--- config.mk ---
export PLATFORM = asap7
export DESIGN_NAME = memory_request_responder
export DESIGN_NICKNAME = d
export VERILOG_FILES = /design/src/rtl/memory_request_responder_pkg.sv /design/src/rtl/memory_request_responder_counter.sv /design/src/rtl/memory_request_responder.sv
export SDC_FILE = /design/constraint.sdc
export NUM_CORES = 1
export LEC_CHECK = 0
export BUFFER_PORTS_ARGS = -buffer_cell BUFx3_ASAP7_75t_R
export CORE_MARGIN = 2
export CORE_UTILIZATION = 45
export CORNER = WC
export CTS_CLUSTER_SIZE = 10
export DETAILED_ROUTE_END_ITERATION = 16
export MAX_ROUTING_LAYER = M5
export PLACE_DENSITY_LB_ADDON = 0.3
export RECOVER_POWER = 50
export REMOVE_ABC_BUFFERS = 1
export SYNTH_ARGS = -nofsm -noshare
export SYNTH_HDL_FRONTEND = slang
export SYNTH_HIERARCHICAL = 1
export SYNTH_MINIMUM_KEEP_SIZE = 0
export SYNTH_SLANG_ARGS = --single-unit
--- constraint.sdc ---
# times in ps, capacitances in fF
create_clock -name CLK -period 990 [get_ports CLK]
set_clock_uncertainty 5 [all_clocks]
set_input_delay 198 -clock CLK [delete_from_list [all_inputs] [get_ports CLK]]
set_output_delay 198 -clock CLK [all_outputs]
set_load 2 [all_outputs]
--- src/rtl/memory_request_responder_pkg.sv ---
// Shared types for the memory request responder: word type, RAM status and
// responder FSM states.
package memory_request_responder_pkg;

    localparam int unsigned WORD_W = 32;
    localparam int unsigned CNT_W  = 8;

    typedef logic [WORD_W-1:0] word_t;

    typedef enum logic [1:0] {
        FREE   = 2'd0,
        BUSY   = 2'd1,
        ACCESS = 2'd2,
        ERROR  = 2'd3
    } ramstate_t;

    typedef enum logic [2:0] {
        IDLE   = 3'd0,
        IFETCH = 3'd1,
        DRD    = 3'd2,
        DWR    = 3'd3,
        RESP   = 3'd4
    } resp_state_t;

endpackage

--- src/rtl/memory_request_responder_counter.sv ---
// Saturating wait counter for one RAM access; expired_c flags the last
// permitted cycle (count == WAIT_LIMIT-1).
module access_timeout_counter
    import memory_request_responder_pkg::*;
#(
    parameter int unsigned WAIT_LIMIT = 64
) (
    input  logic CLK,
    input  logic RST,
    input  logic clr,
    input  logic en,
    output logic expired_c
);

    localparam logic [CNT_W-1:0] LAST = CNT_W'(WAIT_LIMIT - 1);

    logic [CNT_W-1:0] count;

    always_ff @(posedge CLK) begin
        if (RST || clr) begin
            count <= '0;
        end else if (en && (count != LAST)) begin
            count <= count + CNT_W'(1);
        end
    end

    assign expired_c = (count == LAST);

endmodule

--- src/rtl/memory_request_responder.sv ---
// Arbitrates instruction fetch and data requests onto one RAM port, returns
// one-cycle hits with load data, and tracks sticky halt and error flags.
module memory_request_responder
    import memory_request_responder_pkg::*;
#(
    parameter int unsigned WAIT_LIMIT = 64,
    parameter word_t       ERR_WORD   = 32'hBAD1BAD1
) (
    input  logic        CLK,
    input  logic        RST,
    input  logic        iREN,
    input  logic [31:0] iaddr,
    input  logic        dREN,
    input  logic        dWEN,
    input  logic [31:0] daddr,
    input  logic [31:0] dstore,
    input  logic        halt,
    output logic        ihit,
    output logic [31:0] iload,
    output logic        dhit,
    output logic [31:0] dload,
    output logic        halted,
    output logic        memerr,
    output logic        ramREN,
    output logic        ramWEN,
    output logic [31:0] ramaddr,
    output logic [31:0] ramstore,
    input  logic [31:0] ramload,
    input  logic [1:0]  ramstate
);

    resp_state_t state, state_nxt;
    ramstate_t   ram_st;
    logic        in_access, done, fail, expired_c;
    logic        halt_pend, halt_pend_nxt, halted_nxt, memerr_nxt;
    logic        ram_ren_nxt, ram_wen_nxt, ihit_nxt, dhit_nxt;
    word_t       iload_nxt, dload_nxt, addr_nxt, store_nxt;

    assign ram_st    = ramstate_t'(ramstate);
    assign in_access = (state == IFETCH) || (state == DRD) || (state == DWR);
    assign done      = in_access && (state_nxt == RESP);
    assign fail      = (ram_st != ACCESS);

    access_timeout_counter #(.WAIT_LIMIT(WAIT_LIMIT)) u_timeout (
        .CLK       (CLK),
        .RST       (RST),
        .clr       (~in_access),
        .en        (in_access),
        .expired_c (expired_c)
    );

    always_ff @(posedge CLK) begin
        if (RST) begin
            state <= IDLE;
        end else begin
            state <= state_nxt;
        end
    end

    // Halt (live, pending or sticky) blocks grants; data outranks fetch.
    always_comb begin
        state_nxt = state;
        case (state)
            IDLE: begin
                if (!(halted || halt || halt_pend)) begin
                    if (dWEN)      state_nxt = DWR;
                    else if (dREN) state_nxt = DRD;
                    else if (iREN) state_nxt = IFETCH;
                end
            end
            IFETCH, DRD, DWR: begin
                if ((ram_st == ACCESS) || (ram_st == ERROR) || expired_c) begin
                    state_nxt = RESP;
                end
            end
            RESP:    state_nxt = IDLE;
            default: state_nxt = IDLE;
        endcase
    end

    // Next values of the registered outputs, decoded from the upcoming state.
    always_comb begin
        ihit_nxt      = 1'b0;
        dhit_nxt      = 1'b0;
        iload_nxt     = iload;
        dload_nxt     = dload;
        addr_nxt      = ramaddr;
        store_nxt     = ramstore;
        halted_nxt    = halted;
        halt_pend_nxt = halt_pend;
        memerr_nxt    = memerr;
        ram_ren_nxt   = (state_nxt == IFETCH) || (state_nxt == DRD);
        ram_wen_nxt   = (state_nxt == DWR);
        if (state == IDLE) begin
            if (halted || halt || halt_pend) halted_nxt = 1'b1;
            if (state_nxt == IFETCH) addr_nxt = iaddr;
            if ((state_nxt == DRD) || (state_nxt == DWR)) begin
                addr_nxt  = daddr;
                store_nxt = dstore;
            end
            if ((state_nxt == DWR) && dREN) memerr_nxt = 1'b1;
        end else if (halt) begin
            halt_pend_nxt = 1'b1;
        end
        if (done) begin
            ihit_nxt = (state == IFETCH);
            dhit_nxt = (state != IFETCH);
            if (fail) memerr_nxt = 1'b1;
            if (state == IFETCH) begin
                iload_nxt = fail ? ERR_WORD : ramload;
            end else if ((state == DRD) || fail) begin
                dload_nxt = fail ? ERR_WORD : ramload;
            end
        end
    end

    always_ff @(posedge CLK) begin
        if (RST) begin
            ihit      <= 1'b0;
            dhit      <= 1'b0;
            iload     <= '0;
            dload     <= '0;
            halted    <= 1'b0;
            halt_pend <= 1'b0;
            memerr    <= 1'b0;
            ramREN    <= 1'b0;
            ramWEN    <= 1'b0;
            ramaddr   <= '0;
            ramstore  <= '0;
        end else begin
            ihit      <= ihit_nxt;
            dhit      <= dhit_nxt;
            iload     <= iload_nxt;
            dload     <= dload_nxt;
            halted    <= halted_nxt;
            halt_pend <= halt_pend_nxt;
            memerr    <= memerr_nxt;
            ramREN    <= ram_ren_nxt;
            ramWEN    <= ram_wen_nxt;
            ramaddr   <= addr_nxt;
            ramstore  <= store_nxt;
        end
    end

endmodule

==> metrics.txt, run 1 <==
# TYPE chip_impl_metric gauge
chip_impl_metric{name="grt_start_max_net_pins",unit=""} 84
chip_impl_metric{name="dr.pass1.iters",unit=""} 4
chip_impl_metric{name="area_share_of_xor_xnor_cells_in_the_synthesized_design",unit=""} 0.001657
chip_impl_info{name="grt_setup_unrepaired",value="false"} 1
chip_impl_metric{name="clock_path_buffers",unit=""} 2
chip_impl_metric{name="cts_setup_buffers",unit=""} 0
chip_impl_info{name="ws_path_type",value="reg -> reg"} 1
chip_impl_metric{name="final.fill_count",unit=""} 1297
chip_impl_metric{name="ioPinCount",unit=""} 270
chip_impl_metric{name="synthesis.area",unit="um2"} 105.6
chip_impl_metric{name="cts-htree-levels",unit=""} 4
chip_impl_metric{name="cts_repair_resize_count",unit=""} 0
chip_impl_metric{name="grt_remaining_overflow",unit=""} 0
chip_impl_metric{name="die_h",unit="um"} 19.32
chip_impl_metric{name="grt_use_total",unit=""} 0.1043
chip_impl_metric{name="timing.max_slew.rel_slack",unit=""} 0.1873
chip_impl_metric{name="fin_tns_setup",unit="ps"} 0
chip_impl_metric{name="initial_core_util",unit=""} 0.4585
chip_impl_metric{name="detail-route-antenna-nets",unit=""} 0
chip_impl_metric{name="synth_fa_ha_area_frac",unit=""} 0
chip_impl_metric{name="buffer_ports.inserted",unit=""} 269
chip_impl_metric{name="routed_wire_length_per_instance",unit="um"} 2.194
chip_impl_metric{name="postSynth.asyncResetShare",unit=""} 0
chip_impl_metric{name="hpwl",unit="um"} 1887
chip_impl_metric{name="worst_path_largest_cell_delay",unit="ps"} 117
chip_impl_info{name="tritoncts",value="done"} 1
chip_impl_metric{name="fin_crit",unit="ps"} 708.6
chip_impl_info{name="kind_of_launch_point_of_the_worst_setup_path",value="register"} 1
chip_impl_info{name="most-common-layout-cells",value="INVx1 (152), DFFHQNx1 (146), BUFx3 (144), BUFx2 (134), AO21x1 (126)"} 1
chip_impl_metric{name="setup-violations-final",unit=""} 0
chip_impl_metric{name="numCtsBuffers",unit=""} 17
chip_impl_info{name="cpLargestDelayFamily",value="simple AND/OR/NAND/NOR gates"} 1
chip_impl_metric{name="max_cap_viol_count",unit=""} 0
chip_impl_metric{name="detail_route.iter0.violations",unit=""} 204
chip_impl_info{name="cts_root_buffer",value="BUFx4"} 1
chip_impl_metric{name="netlist-cell-type-count",unit=""} 27
chip_impl_metric{name="gp_congestion",unit=""} 0.6045
chip_impl_metric{name="finalNonFillerCells",unit=""} 1154
chip_impl_metric{name="post_route_cells_drive_above_1_share",unit=""} 0.4635
chip_impl_metric{name="p_leak",unit="nW"} 1714
chip_impl_metric{name="synth_top_area_frac",unit=""} 0.4033
chip_impl_metric{name="clock_latency",unit="ps"} 123
chip_impl_info{name="min_path_type",value="reg -> reg"} 1
chip_impl_metric{name="core_area",unit="um2"} 230.2
chip_impl_metric{name="chipWidth",unit="um"} 19.32
chip_impl_metric{name="timing_worst_slew_pin_value",unit="ps"} 260.1
chip_impl_metric{name="avgSynthCellArea",unit="um2"} 0.1178
chip_impl_info{name="critical_path.endpoint_type",value="register"} 1
chip_impl_metric{name="nNetsFinal",unit=""} 1165
chip_impl_metric{name="post_synth_inst_count",unit=""} 896
chip_impl_metric{name="maxSlewViolCount",unit=""} 0
chip_impl_metric{name="share_of_synthesized_cell_area_in_and_or_nand_and_nor_gates",unit=""} 0.1558
chip_impl_metric{name="clock-sinks",unit=""} 146
chip_impl_metric{name="total_via_count_after_detailed_routing",unit=""} 7437
chip_impl_metric{name="critical_path.n_buffers_inverters",unit=""} 2
chip_impl_metric{name="post_synthesis_sequential_element_count",unit=""} 146
chip_impl_metric{name="timing.critical_path.required",unit="ps"} 1085
chip_impl_metric{name="antenna_cells_inserted",unit=""} 0
chip_impl_metric{name="cts.reportedPaths.clkPinSlew",unit="ps"} 25
chip_impl_metric{name="worst-path-max-fanout",unit=""} 40
chip_impl_metric{name="pre_cts_slack",unit="ps"} 282.6
chip_impl_info{name="critical_path.slowest_cell",value="AO21x2"} 1
chip_impl_metric{name="post-route-drc-count",unit=""} 0
chip_impl_metric{name="vias_per_cell",unit=""} 6.445
chip_impl_metric{name="synth_compound_gate_area_share",unit=""} 0.2382
chip_impl_metric{name="post-place-cells",unit=""} 1122
chip_impl_metric{name="synthesis.yosys.warnings",unit=""} 33
chip_impl_metric{name="number_of_global_route_vias_before_repair",unit=""} 7006
chip_impl_metric{name="postRouteWirelength",unit="um"} 2532
chip_impl_metric{name="hold_buffers",unit=""} 0
chip_impl_info{name="synth_comb_area_leader",value="compound AO/OA/AOI/OAI gates"} 1
chip_impl_metric{name="timing.final.ws_setup",unit="ps"} 281.4
chip_impl_info{name="ordered_list_of_cells_on_the_worst_path",value="OR4x1 -> OR5x1 -> INVx1 -> NOR2x1 -> OR3x1 -> AO21x2 -> BUFx3 -> NAND2x1 -> OA211x2"} 1
chip_impl_metric{name="synth-seq-area-share",unit=""} 0.4033
chip_impl_info{name="most_common_library_cell_in_the_layout_ignoring_fill_and_taps",value="INVx1"} 1
chip_impl_metric{name="data_arrival_time_of_the_worst_path",unit="ps"} 804
chip_impl_metric{name="ir_drop",unit="mV"} 1.117
chip_impl_metric{name="power-per-cell-area",unit="nW/um2"} 3326
chip_impl_info{name="outcome",value="finished clean"} 1
chip_impl_metric{name="placementRows",unit=""} 56
chip_impl_metric{name="reg2reg_setup_slack",unit="ps"} 281
chip_impl_metric{name="die_area",unit="um2"} 373.1
chip_impl_info{name="synth-main-ff-cell",value="DFFHQNx1"} 1
chip_impl_info{name="synth_top_area_cell",value="DFFHQNx1"} 1
chip_impl_info{name="top_area_cells_in_the_synthesized_netlist",value="DFFHQNx1 (40%), OA211x2 (11%), AO21x1 (11%)"} 1
chip_impl_metric{name="maxClockFrequency",unit="MHz"} 1411
chip_impl_metric{name="finalHoldViolCount",unit=""} 0
chip_impl_metric{name="grt_pass1_wl",unit="um"} 3746
chip_impl_metric{name="post-route-period-util",unit=""} 0.7157
chip_impl_metric{name="area_growth_from_synthesis_to_layout",unit="%"} 16.56
[power by group]
group | internal (mW) | switching [mW]
combinational | 0.0519 | 0.0460
clock | 0.0859 | 0.0592
sequential | 0.159 | 0.00525
total | 0.297 | 0.110
[worst reg2reg max path, stage by stage, from the launching register on]
cell	delay (ps)
DFFHQNx1	99
OR4x1	80
OR5x1	90
INVx1	23
NOR2x1	32
OR3x1	50
AO21x2	117
BUFx3	111
NAND2x1	35
OA211x2	43
[final cells by class]
class	instances	area [um2]	share of cell area
inverter	153	6.721	0.05462
tap	112	3.266	0.02654
clock buffer	22	4.826	0.03922
sequential	146	42.57	0.3460
multi-input combinational	433	41.79	0.3396
timing repair buffer	278	22.45	0.1825
clock inverter	10	1.429	0.01161
[through the flow]
step | area, um2 | hold slack, ps | total power, mW | util
floorplan | 91.04 | 88.27 | 0.2389 | -
CTS | 124.9 | 92.48 | 0.4168 | 0.5424
finish | 123.1 | 91.94 | 0.4093 | 0.5344
global placement | 118.6 | 91.37 | 0.2737 | 0.5153
detailed placement | 118.6 | 91.44 | 0.2740 | 0.5153
global route | 123.1 | 92.81 | 0.4219 | 0.5344
[Yosys cell counts, drive strengths merged (4+ instances only)]
cell type and n:
BUF 164, INV 153, DFFHQN 146, AO21 128, OA211 102, NAND2 70, AND2 36, AND3 36
OR2 20, NOR2 8, OA21 8, OR3 5, AND4 4, AOI21 4, OR4 4
[metal layers]
| layer | track usage | up-vias | wire length [um] |
|---|---|---|---|
| M5 | 0.03406 | 0 | 147 |
| M4 | 0.07027 | 128 | 467 |
| M1 | - | 3063 | - |
| M7 | - | - | 0 |
| M3 | 0.1293 | 499 | 979 |
| M2 | 0.1670 | 3747 | 937 |
| M6 | - | 0 | 0 |
[registers in the layout (all words and copies together), names as in the netlist]
register / cells
dhit: 1
dload: 32
halt_pend: 1
halted: 1
ihit: 1
iload: 32
memerr: 1
ramREN: 1
ramWEN: 1
ramaddr: 32
ramstore: 32
state: 3
u_timeout/count: 8
[cell families (layout without fill, tap and decap cells)]
group | Yosys count | after routing
and+or+nand+nor | 185 | 185
DFF | 146 | 146
buffers and inverters | 317 | 463
AOI/OAI and AO/OA | 247 | 247
xor gates and xnor gates | 1 | 1
[path summary, 6_finish.rpt]
kind,end,depth (start not counted),start
setup / recovery,dload[4]$_SDFFE_PP0P_,9,u_timeout/count[0]$_SDFFE_PP0P_
hold / removal,iload[8]$_SDFFE_PP0P_,2,iload[8]$_SDFFE_PP0P_
setup reg to reg,dload[4]$_SDFFE_PP0P_,9,u_timeout/count[0]$_SDFFE_PP0P_
hold reg to reg,iload[8]$_SDFFE_PP0P_,2,iload[8]$_SDFFE_PP0P_
Note: power is estimated with default switching activity, not from simulation.
==> run 2, diff against run 1 <==
clock period = 685 ps   (was 990 ps; I/O delays follow)
==> metrics.txt, run 2 (synthesized netlist as in run 1, its figures left out) <==
# TYPE chip_impl_metric gauge
chip_impl_metric{name="clock_path_buffers",unit=""} 2
chip_impl_metric{name="cts.reportedPaths.clkPinSlew",unit="ps"} 24
chip_impl_info{name="grt_setup_unrepaired",value="false"} 1
chip_impl_info{name="outcome",value="finished clean"} 1
chip_impl_metric{name="cts-htree-levels",unit=""} 4
chip_impl_metric{name="timing.max_slew.rel_slack",unit=""} 0.2662
chip_impl_info{name="tritoncts",value="done"} 1
chip_impl_metric{name="vias_per_cell",unit=""} 6.529
chip_impl_info{name="setup.worst_path.start",value="u_timeout/count[0]$_SDFFE_PP0P_"} 1
chip_impl_metric{name="maxClockFrequency",unit="MHz"} 1633
chip_impl_info{name="cts_root_buffer",value="BUFx4"} 1
chip_impl_info{name="regToRegStartpoint",value="u_timeout/count[0]$_SDFFE_PP0P_"} 1
chip_impl_info{name="ws_path_type",value="reg -> reg"} 1
chip_impl_metric{name="finalHoldViolCount",unit=""} 0
chip_impl_metric{name="timing.critical_path.required",unit="ps"} 791
chip_impl_metric{name="worst_path_largest_cell_delay",unit="ps"} 99
chip_impl_info{name="min_path_type",value="in -> reg"} 1
chip_impl_metric{name="antenna_cells_inserted",unit=""} 0
chip_impl_info{name="critical_path.slowest_cell",value="DFFHQNx1"} 1
chip_impl_metric{name="postRouteWirelength",unit="um"} 2565
chip_impl_metric{name="routed-wl-m4",unit="um"} 468
chip_impl_metric{name="timing_worst_slew_pin_value",unit="ps"} 234.8
chip_impl_metric{name="final_core_utilization",unit=""} 0.5377
chip_impl_metric{name="chipWidth",unit="um"} 19.32
chip_impl_metric{name="detail-route-antenna-nets",unit=""} 0
chip_impl_metric{name="gp_congestion",unit=""} 0.6094
chip_impl_metric{name="post_route_design_area",unit="um2"} 123.8
chip_impl_metric{name="clock_latency",unit="ps"} 122
chip_impl_metric{name="nNetsFinal",unit=""} 1169
chip_impl_info{name="most_common_library_cell_in_the_layout_ignoring_fill_and_taps",value="INVx1"} 1
chip_impl_metric{name="die_h",unit="um"} 19.32
chip_impl_info{name="ordered_list_of_cells_on_the_worst_path",value="OR4x1 -> OR5x1 -> INVx1 -> NOR2x1 -> AND3x1 -> AO21x2 -> AND2x2 -> OA211x2"} 1
chip_impl_metric{name="postPlaceCellArea",unit="um2"} 119.3
chip_impl_metric{name="post-route-drc-count",unit=""} 0
chip_impl_metric{name="wl_m3",unit="um"} 972
chip_impl_metric{name="detail_route.iter0.violations",unit=""} 175
chip_impl_metric{name="grt_remaining_overflow",unit=""} 0
chip_impl_metric{name="buffer_ports.inserted",unit=""} 269
chip_impl_metric{name="hpwl",unit="um"} 1921
chip_impl_metric{name="area_growth_from_synthesis_to_layout",unit="%"} 17.26
chip_impl_metric{name="post_route_cells_drive_above_1_share",unit=""} 0.4656
chip_impl_metric{name="numCtsBuffers",unit=""} 17
chip_impl_metric{name="max_cap_viol_count",unit=""} 0
chip_impl_metric{name="worst-path-max-fanout",unit=""} 33
chip_impl_metric{name="dr.pass1.iters",unit=""} 4
chip_impl_metric{name="setup-violations-final",unit=""} 0
chip_impl_metric{name="placementRows",unit=""} 56
chip_impl_metric{name="p_leak",unit="nW"} 1719
chip_impl_metric{name="total_via_count_after_detailed_routing",unit=""} 7561
chip_impl_metric{name="die_area",unit="um2"} 373.1
chip_impl_metric{name="ioPinCount",unit=""} 270
chip_impl_metric{name="number_of_global_route_vias_before_repair",unit=""} 7143
chip_impl_metric{name="post-route-period-util",unit=""} 0.8940
chip_impl_metric{name="critical_path.n_buffers_inverters",unit=""} 1
chip_impl_metric{name="power-per-cell-area",unit="nW/um2"} 4736
chip_impl_metric{name="core_area",unit="um2"} 230.2
chip_impl_info{name="timing.hold.worst.start",value="RST"} 1
chip_impl_metric{name="ir_drop",unit="mV"} 1.601
chip_impl_metric{name="drt-m2-wl",unit="um"} 959
chip_impl_metric{name="fin_crit",unit="ps"} 612.4
chip_impl_metric{name="data_arrival_time_of_the_worst_path",unit="ps"} 719
chip_impl_info{name="most-common-layout-cells",value="INVx1 (152), DFFHQNx1 (146), BUFx2 (140), BUFx3 (136), AO21x1 (126)"} 1
chip_impl_metric{name="initial_core_util",unit=""} 0.4585
chip_impl_info{name="kind_of_launch_point_of_the_worst_setup_path",value="register"} 1
chip_impl_metric{name="grt_use_total",unit=""} 0.1053
chip_impl_info{name="cpLargestDelayFamily",value="simple AND/OR/NAND/NOR gates"} 1
chip_impl_metric{name="hold_buffers",unit=""} 0
chip_impl_metric{name="maxSlewViolCount",unit=""} 0
chip_impl_metric{name="cts_repair_resize_count",unit=""} 0
chip_impl_metric{name="clock-sinks",unit=""} 146
chip_impl_info{name="critical_path.endpoint_type",value="register"} 1
chip_impl_metric{name="cts_setup_buffers",unit=""} 0
chip_impl_metric{name="grt_start_max_net_pins",unit=""} 68
chip_impl_metric{name="routed_wire_length_per_instance",unit="um"} 2.215
chip_impl_metric{name="grt_pass1_wl",unit="um"} 3809
==> run 2: final cells by class <==
cell class                      count  area [um2]
Clock buffer                       20       4.359
Clock inverter                     12       2.143
Fill cell                        1337       106.4
Inverter                          153       6.721
Multi-Input combinational cell    433       41.79
Sequential cell                   146       42.57
Tap cell                          112       3.266
Timing Repair Buffer              282       22.95
==> run 2: worst paths after layout <==
path / cells after the start / slack (ps) / end
max reg2reg: 8 / 73 / ramaddr[18]$_SDFFE_PP0P_
min: 2 / 39 / ramaddr[30]$_SDFFE_PP0P_
min reg2reg: 2 / 93 / iload[21]$_SDFFE_PP0P_
max: 8 / 73 / ramaddr[18]$_SDFFE_PP0P_
==> run 2: where the power goes <==
group / switching [mW] / internal (mW) / total, mW
Clock: 0.0902 / 0.115 / 0.205
Sequential: 0.00764 / 0.230 / 0.238
Combinational: 0.0668 / 0.0749 / 0.143
Total: 0.165 / 0.420 / 0.586
==> run 2: layer usage <==
metal,up-vias,part of all wire,GRT usage
M1,3071,-,-
M2,3807,0.37,0.1735
M3,552,0.38,0.1292
M4,131,0.18,0.06805
M5,0,0.064,0.03363
M6,0,0,-
M7,-,0,-
==> run 2: through the flow <==
stage | TNS [ps] | power [mW] | hold slack [ps] | instances | worst slack [ps]
6_report | 0 | 0.5864 | 39.06 | 1158 | 72.61
5_1_grt | 0 | 0.6035 | 31.73 | 1158 | 52.35
4_1_cts | 0 | 0.5976 | 33.97 | 1158 | 78.01
3_5_place_dp | 0 | 0.3957 | 91.95 | 1126 | 78.98
3_3_place_gp | 0 | 0.3952 | 91.91 | 1126 | 85.55
2_1_floorplan | -8685 | 0.3448 | 88.27 | 732 | -125.4
==> run 3, diff against run 2 <==
CTS_BUF_LIST = BUFx8_ASAP7_75t_R   (was unset)
==> metrics.txt, run 3 (synthesized netlist as in run 1, its figures left out) <==
# TYPE chip_impl_metric gauge
chip_impl_info{name="failed_checks",value="slew limit"} 1
chip_impl_metric{name="power-per-cell-area",unit="nW/um2"} 4473
chip_impl_metric{name="timing_worst_slew_pin_value",unit="ps"} 634.0
chip_impl_metric{name="postPlaceCellArea",unit="um2"} 119.3
chip_impl_metric{name="setup-violations-final",unit=""} 0
chip_impl_metric{name="cts.reportedPaths.clkPinSlew",unit="ps"} 26
chip_impl_metric{name="cts-htree-levels",unit=""} 4
chip_impl_metric{name="finalHoldViolCount",unit=""} 0
chip_impl_info{name="grt_setup_unrepaired",value="false"} 1
chip_impl_metric{name="die_area",unit="um2"} 373.1
chip_impl_metric{name="maxClockFrequency",unit="MHz"} 1625
chip_impl_metric{name="ioPinCount",unit=""} 270
chip_impl_metric{name="wl_m3",unit="um"} 966
chip_impl_info{name="outcome",value="finished, violations left"} 1
chip_impl_info{name="cpMostUsedCell",value="OR4x1"} 1
chip_impl_metric{name="vias_per_cell",unit=""} 6.505
chip_impl_metric{name="clock-sinks",unit=""} 146
chip_impl_info{name="ordered_list_of_cells_on_the_worst_path",value="OR4x1 -> OR5x1 -> INVx1 -> NOR2x1 -> OR4x1 -> BUFx6f -> NAND2x1 -> OA211x2"} 1
chip_impl_metric{name="dr.pass1.iters",unit=""} 4
chip_impl_info{name="cts_root_buffer",value="BUFx8"} 1
chip_impl_metric{name="buffer_ports.inserted",unit=""} 269
chip_impl_metric{name="seq_power_share",unit=""} 0.433
chip_impl_info{name="tritoncts",value="done"} 1
chip_impl_metric{name="post-route-period-util",unit=""} 0.8985
chip_impl_metric{name="final.fill_count",unit=""} 1341
chip_impl_metric{name="p_sw",unit="mW"} 0.1619
chip_impl_metric{name="timing.max_slew.rel_slack",unit=""} -0.9811
chip_impl_metric{name="cts_repair_resize_count",unit=""} 0
chip_impl_metric{name="power.combinational.fraction",unit=""} 0.261
chip_impl_info{name="timing.hold.worst.start",value="RST"} 1
chip_impl_metric{name="detail_route.iter0.violations",unit=""} 216
chip_impl_metric{name="antenna_cells_inserted",unit=""} 0
chip_impl_metric{name="power.share.clock",unit=""} 0.306
chip_impl_metric{name="area_growth_from_synthesis_to_layout",unit="%"} 16.25
chip_impl_metric{name="grt_remaining_overflow",unit=""} 0
chip_impl_metric{name="max_cap_viol_count",unit=""} 0
chip_impl_metric{name="gp_congestion",unit=""} 0.6094
chip_impl_info{name="cpLargestDelayFamily",value="simple AND/OR/NAND/NOR gates"} 1
chip_impl_info{name="regToRegStartpoint",value="u_timeout/count[0]$_SDFFE_PP0P_"} 1
chip_impl_metric{name="post_route_cells_drive_above_1_share",unit=""} 0.4646
chip_impl_metric{name="post_route_design_area",unit="um2"} 122.7
chip_impl_metric{name="worst-path-max-fanout",unit=""} 30
chip_impl_metric{name="fin_tns_setup",unit="ps"} 0
chip_impl_metric{name="reg2reg_setup_slack",unit="ps"} 70
chip_impl_metric{name="internal_power",unit="mW"} 0.3854
chip_impl_metric{name="placementRows",unit=""} 56
chip_impl_metric{name="cts_setup_buffers",unit=""} 0
chip_impl_metric{name="routed_wire_length_per_instance",unit="um"} 2.212
chip_impl_metric{name="nNetsFinal",unit=""} 1169
chip_impl_metric{name="post-route-drc-count",unit=""} 0
chip_impl_metric{name="hold_buffers",unit=""} 0
chip_impl_metric{name="postRouteWirelength",unit="um"} 2562
chip_impl_metric{name="grt_use_total",unit=""} 0.1050
chip_impl_info{name="critical_path.slowest_cell",value="OR4x1"} 1
chip_impl_metric{name="p_leak",unit="nW"} 1689
chip_impl_metric{name="core_area",unit="um2"} 230.2
chip_impl_metric{name="clock_latency",unit="ps"} 90
chip_impl_metric{name="timing.critical_path.required",unit="ps"} 746
chip_impl_info{name="critical_path.endpoint_type",value="register"} 1
chip_impl_metric{name="maxSlewViolCount",unit=""} 68
chip_impl_metric{name="worst_path_largest_cell_delay",unit="ps"} 113
chip_impl_metric{name="chipWidth",unit="um"} 19.32
chip_impl_info{name="min_path_type",value="in -> reg"} 1
chip_impl_metric{name="grt_start_max_net_pins",unit=""} 68
chip_impl_metric{name="total_via_count_after_detailed_routing",unit=""} 7533
chip_impl_metric{name="routed-wl-m4",unit="um"} 458
chip_impl_metric{name="grt_pass1_wl",unit="um"} 3802
chip_impl_metric{name="p_sw_frac",unit=""} 0.2950
chip_impl_info{name="worst_r2r_endpoint",value="iload[12]$_SDFFE_PP0P_"} 1
chip_impl_metric{name="data_arrival_time_of_the_worst_path",unit="ps"} 676
chip_impl_metric{name="ir_drop",unit="mV"} 1.310
chip_impl_metric{name="number_of_global_route_vias_before_repair",unit=""} 7102
chip_impl_metric{name="die_h",unit="um"} 19.32
chip_impl_info{name="whs_endpoint",value="ramaddr[30]$_SDFFE_PP0P_"} 1
chip_impl_metric{name="worstRegToRegCells",unit=""} 8
chip_impl_metric{name="drt-m2-wl",unit="um"} 977
chip_impl_metric{name="whs_path_depth",unit=""} 2
chip_impl_metric{name="final_core_utilization",unit=""} 0.5331
chip_impl_info{name="ws_path_type",value="reg -> reg"} 1
chip_impl_metric{name="detail-route-antenna-nets",unit=""} 0
chip_impl_info{name="kind_of_launch_point_of_the_worst_setup_path",value="register"} 1
chip_impl_metric{name="initial_core_util",unit=""} 0.4585
chip_impl_metric{name="numCtsBuffers",unit=""} 17
chip_impl_info{name="most-common-layout-cells",value="INVx1 (153), DFFHQNx1 (146), BUFx2 (140), BUFx3 (136), AO21x1 (126)"} 1
chip_impl_info{name="most_common_library_cell_in_the_layout_ignoring_fill_and_taps",value="INVx1"} 1
chip_impl_metric{name="critical_path.n_buffers_inverters",unit=""} 2
chip_impl_metric{name="fin_crit",unit="ps"} 615.4
chip_impl_metric{name="clock_path_buffers",unit=""} 2
chip_impl_metric{name="hpwl",unit="um"} 1921
## run 3: changes by cell type in the layout (fill, tap and decap cells not counted)
| cell | change |
|---|---|
| BUFx4 | -1 |
| BUFx8 | +18 |
| INVx3 | -1 |
| INVx1 | +1 |
| BUFx10 | -16 |
| BUFx24 | -2 |
| INVx4 | +2 |
| BUFx4f | -1 |
## run 3: metal layers
metal | GRT usage | up-vias | share of wire
M1 | - | 3071 | -
M2 | 0.1741 | 3790 | 0.38
M7 | - | - | 0
M4 | 0.06742 | 123 | 0.18
M6 | - | 0 | 0
M3 | 0.1281 | 549 | 0.38
M5 | 0.03396 | 0 | 0.062
## run 3: through the flow
step	cells	hold slack, ps	total power, mW	worst slack [ps]
after CTS	1158	67.13	0.5597	80.19
after detailed placement	1126	91.95	0.3957	78.98
final	1158	68.20	0.5490	69.55
after floorplan	732	88.27	0.3448	-125.4
after global routing	1158	62.94	0.5654	47.45
after global placement	1126	91.91	0.3952	85.55
## run 3: area by class of cell
cell class,instances,area [um2],area share
clock buffer,18,3.149,0.02566
clock inverter,14,2.318,0.01889
inverter,153,6.692,0.05453
multi-input combinational,433,41.79,0.3405
sequential,146,42.57,0.3469
tap,112,3.266,0.02661
timing repair buffer,282,22.95,0.1870
## run 3: worst max path at each step
stage	start	to	slack (ps)	cells past startpoint
floorplan	state[2]$_SDFF_PP0_	ramREN$_SDFF_PP0_	-125	5
global placement	u_timeout/count[0]$_SDFFE_PP0P_	iload[29]$_SDFFE_PP0P_	86	8
detailed placement	u_timeout/count[0]$_SDFFE_PP0P_	iload[11]$_SDFFE_PP0P_	79	8
CTS	u_timeout/count[0]$_SDFFE_PP0P_	iload[12]$_SDFFE_PP0P_	80	8
global route	u_timeout/count[0]$_SDFFE_PP0P_	iload[12]$_SDFFE_PP0P_	47	8
finish	u_timeout/count[0]$_SDFFE_PP0P_	iload[12]$_SDFFE_PP0P_	70	8
## run 3: worst register-to-register path, stage by stage (launching register included)
cell	delay, ps
DFFHQNx1	100
OR4x1	79
OR5x1	90
INVx1	23
NOR2x1	31
OR4x1	113
BUFx6f	68
NAND2x1	40
OA211x2	41
## run 3: power groups by stage
stage               logic, mW  clock network, mW  registers [mW]
floorplan               0.101                  0           0.244
global placement        0.150                  0           0.245
detailed placement      0.151                  0           0.245
CTS                     0.151              0.170           0.238
global route            0.151              0.176           0.239
finish                  0.143              0.168           0.238
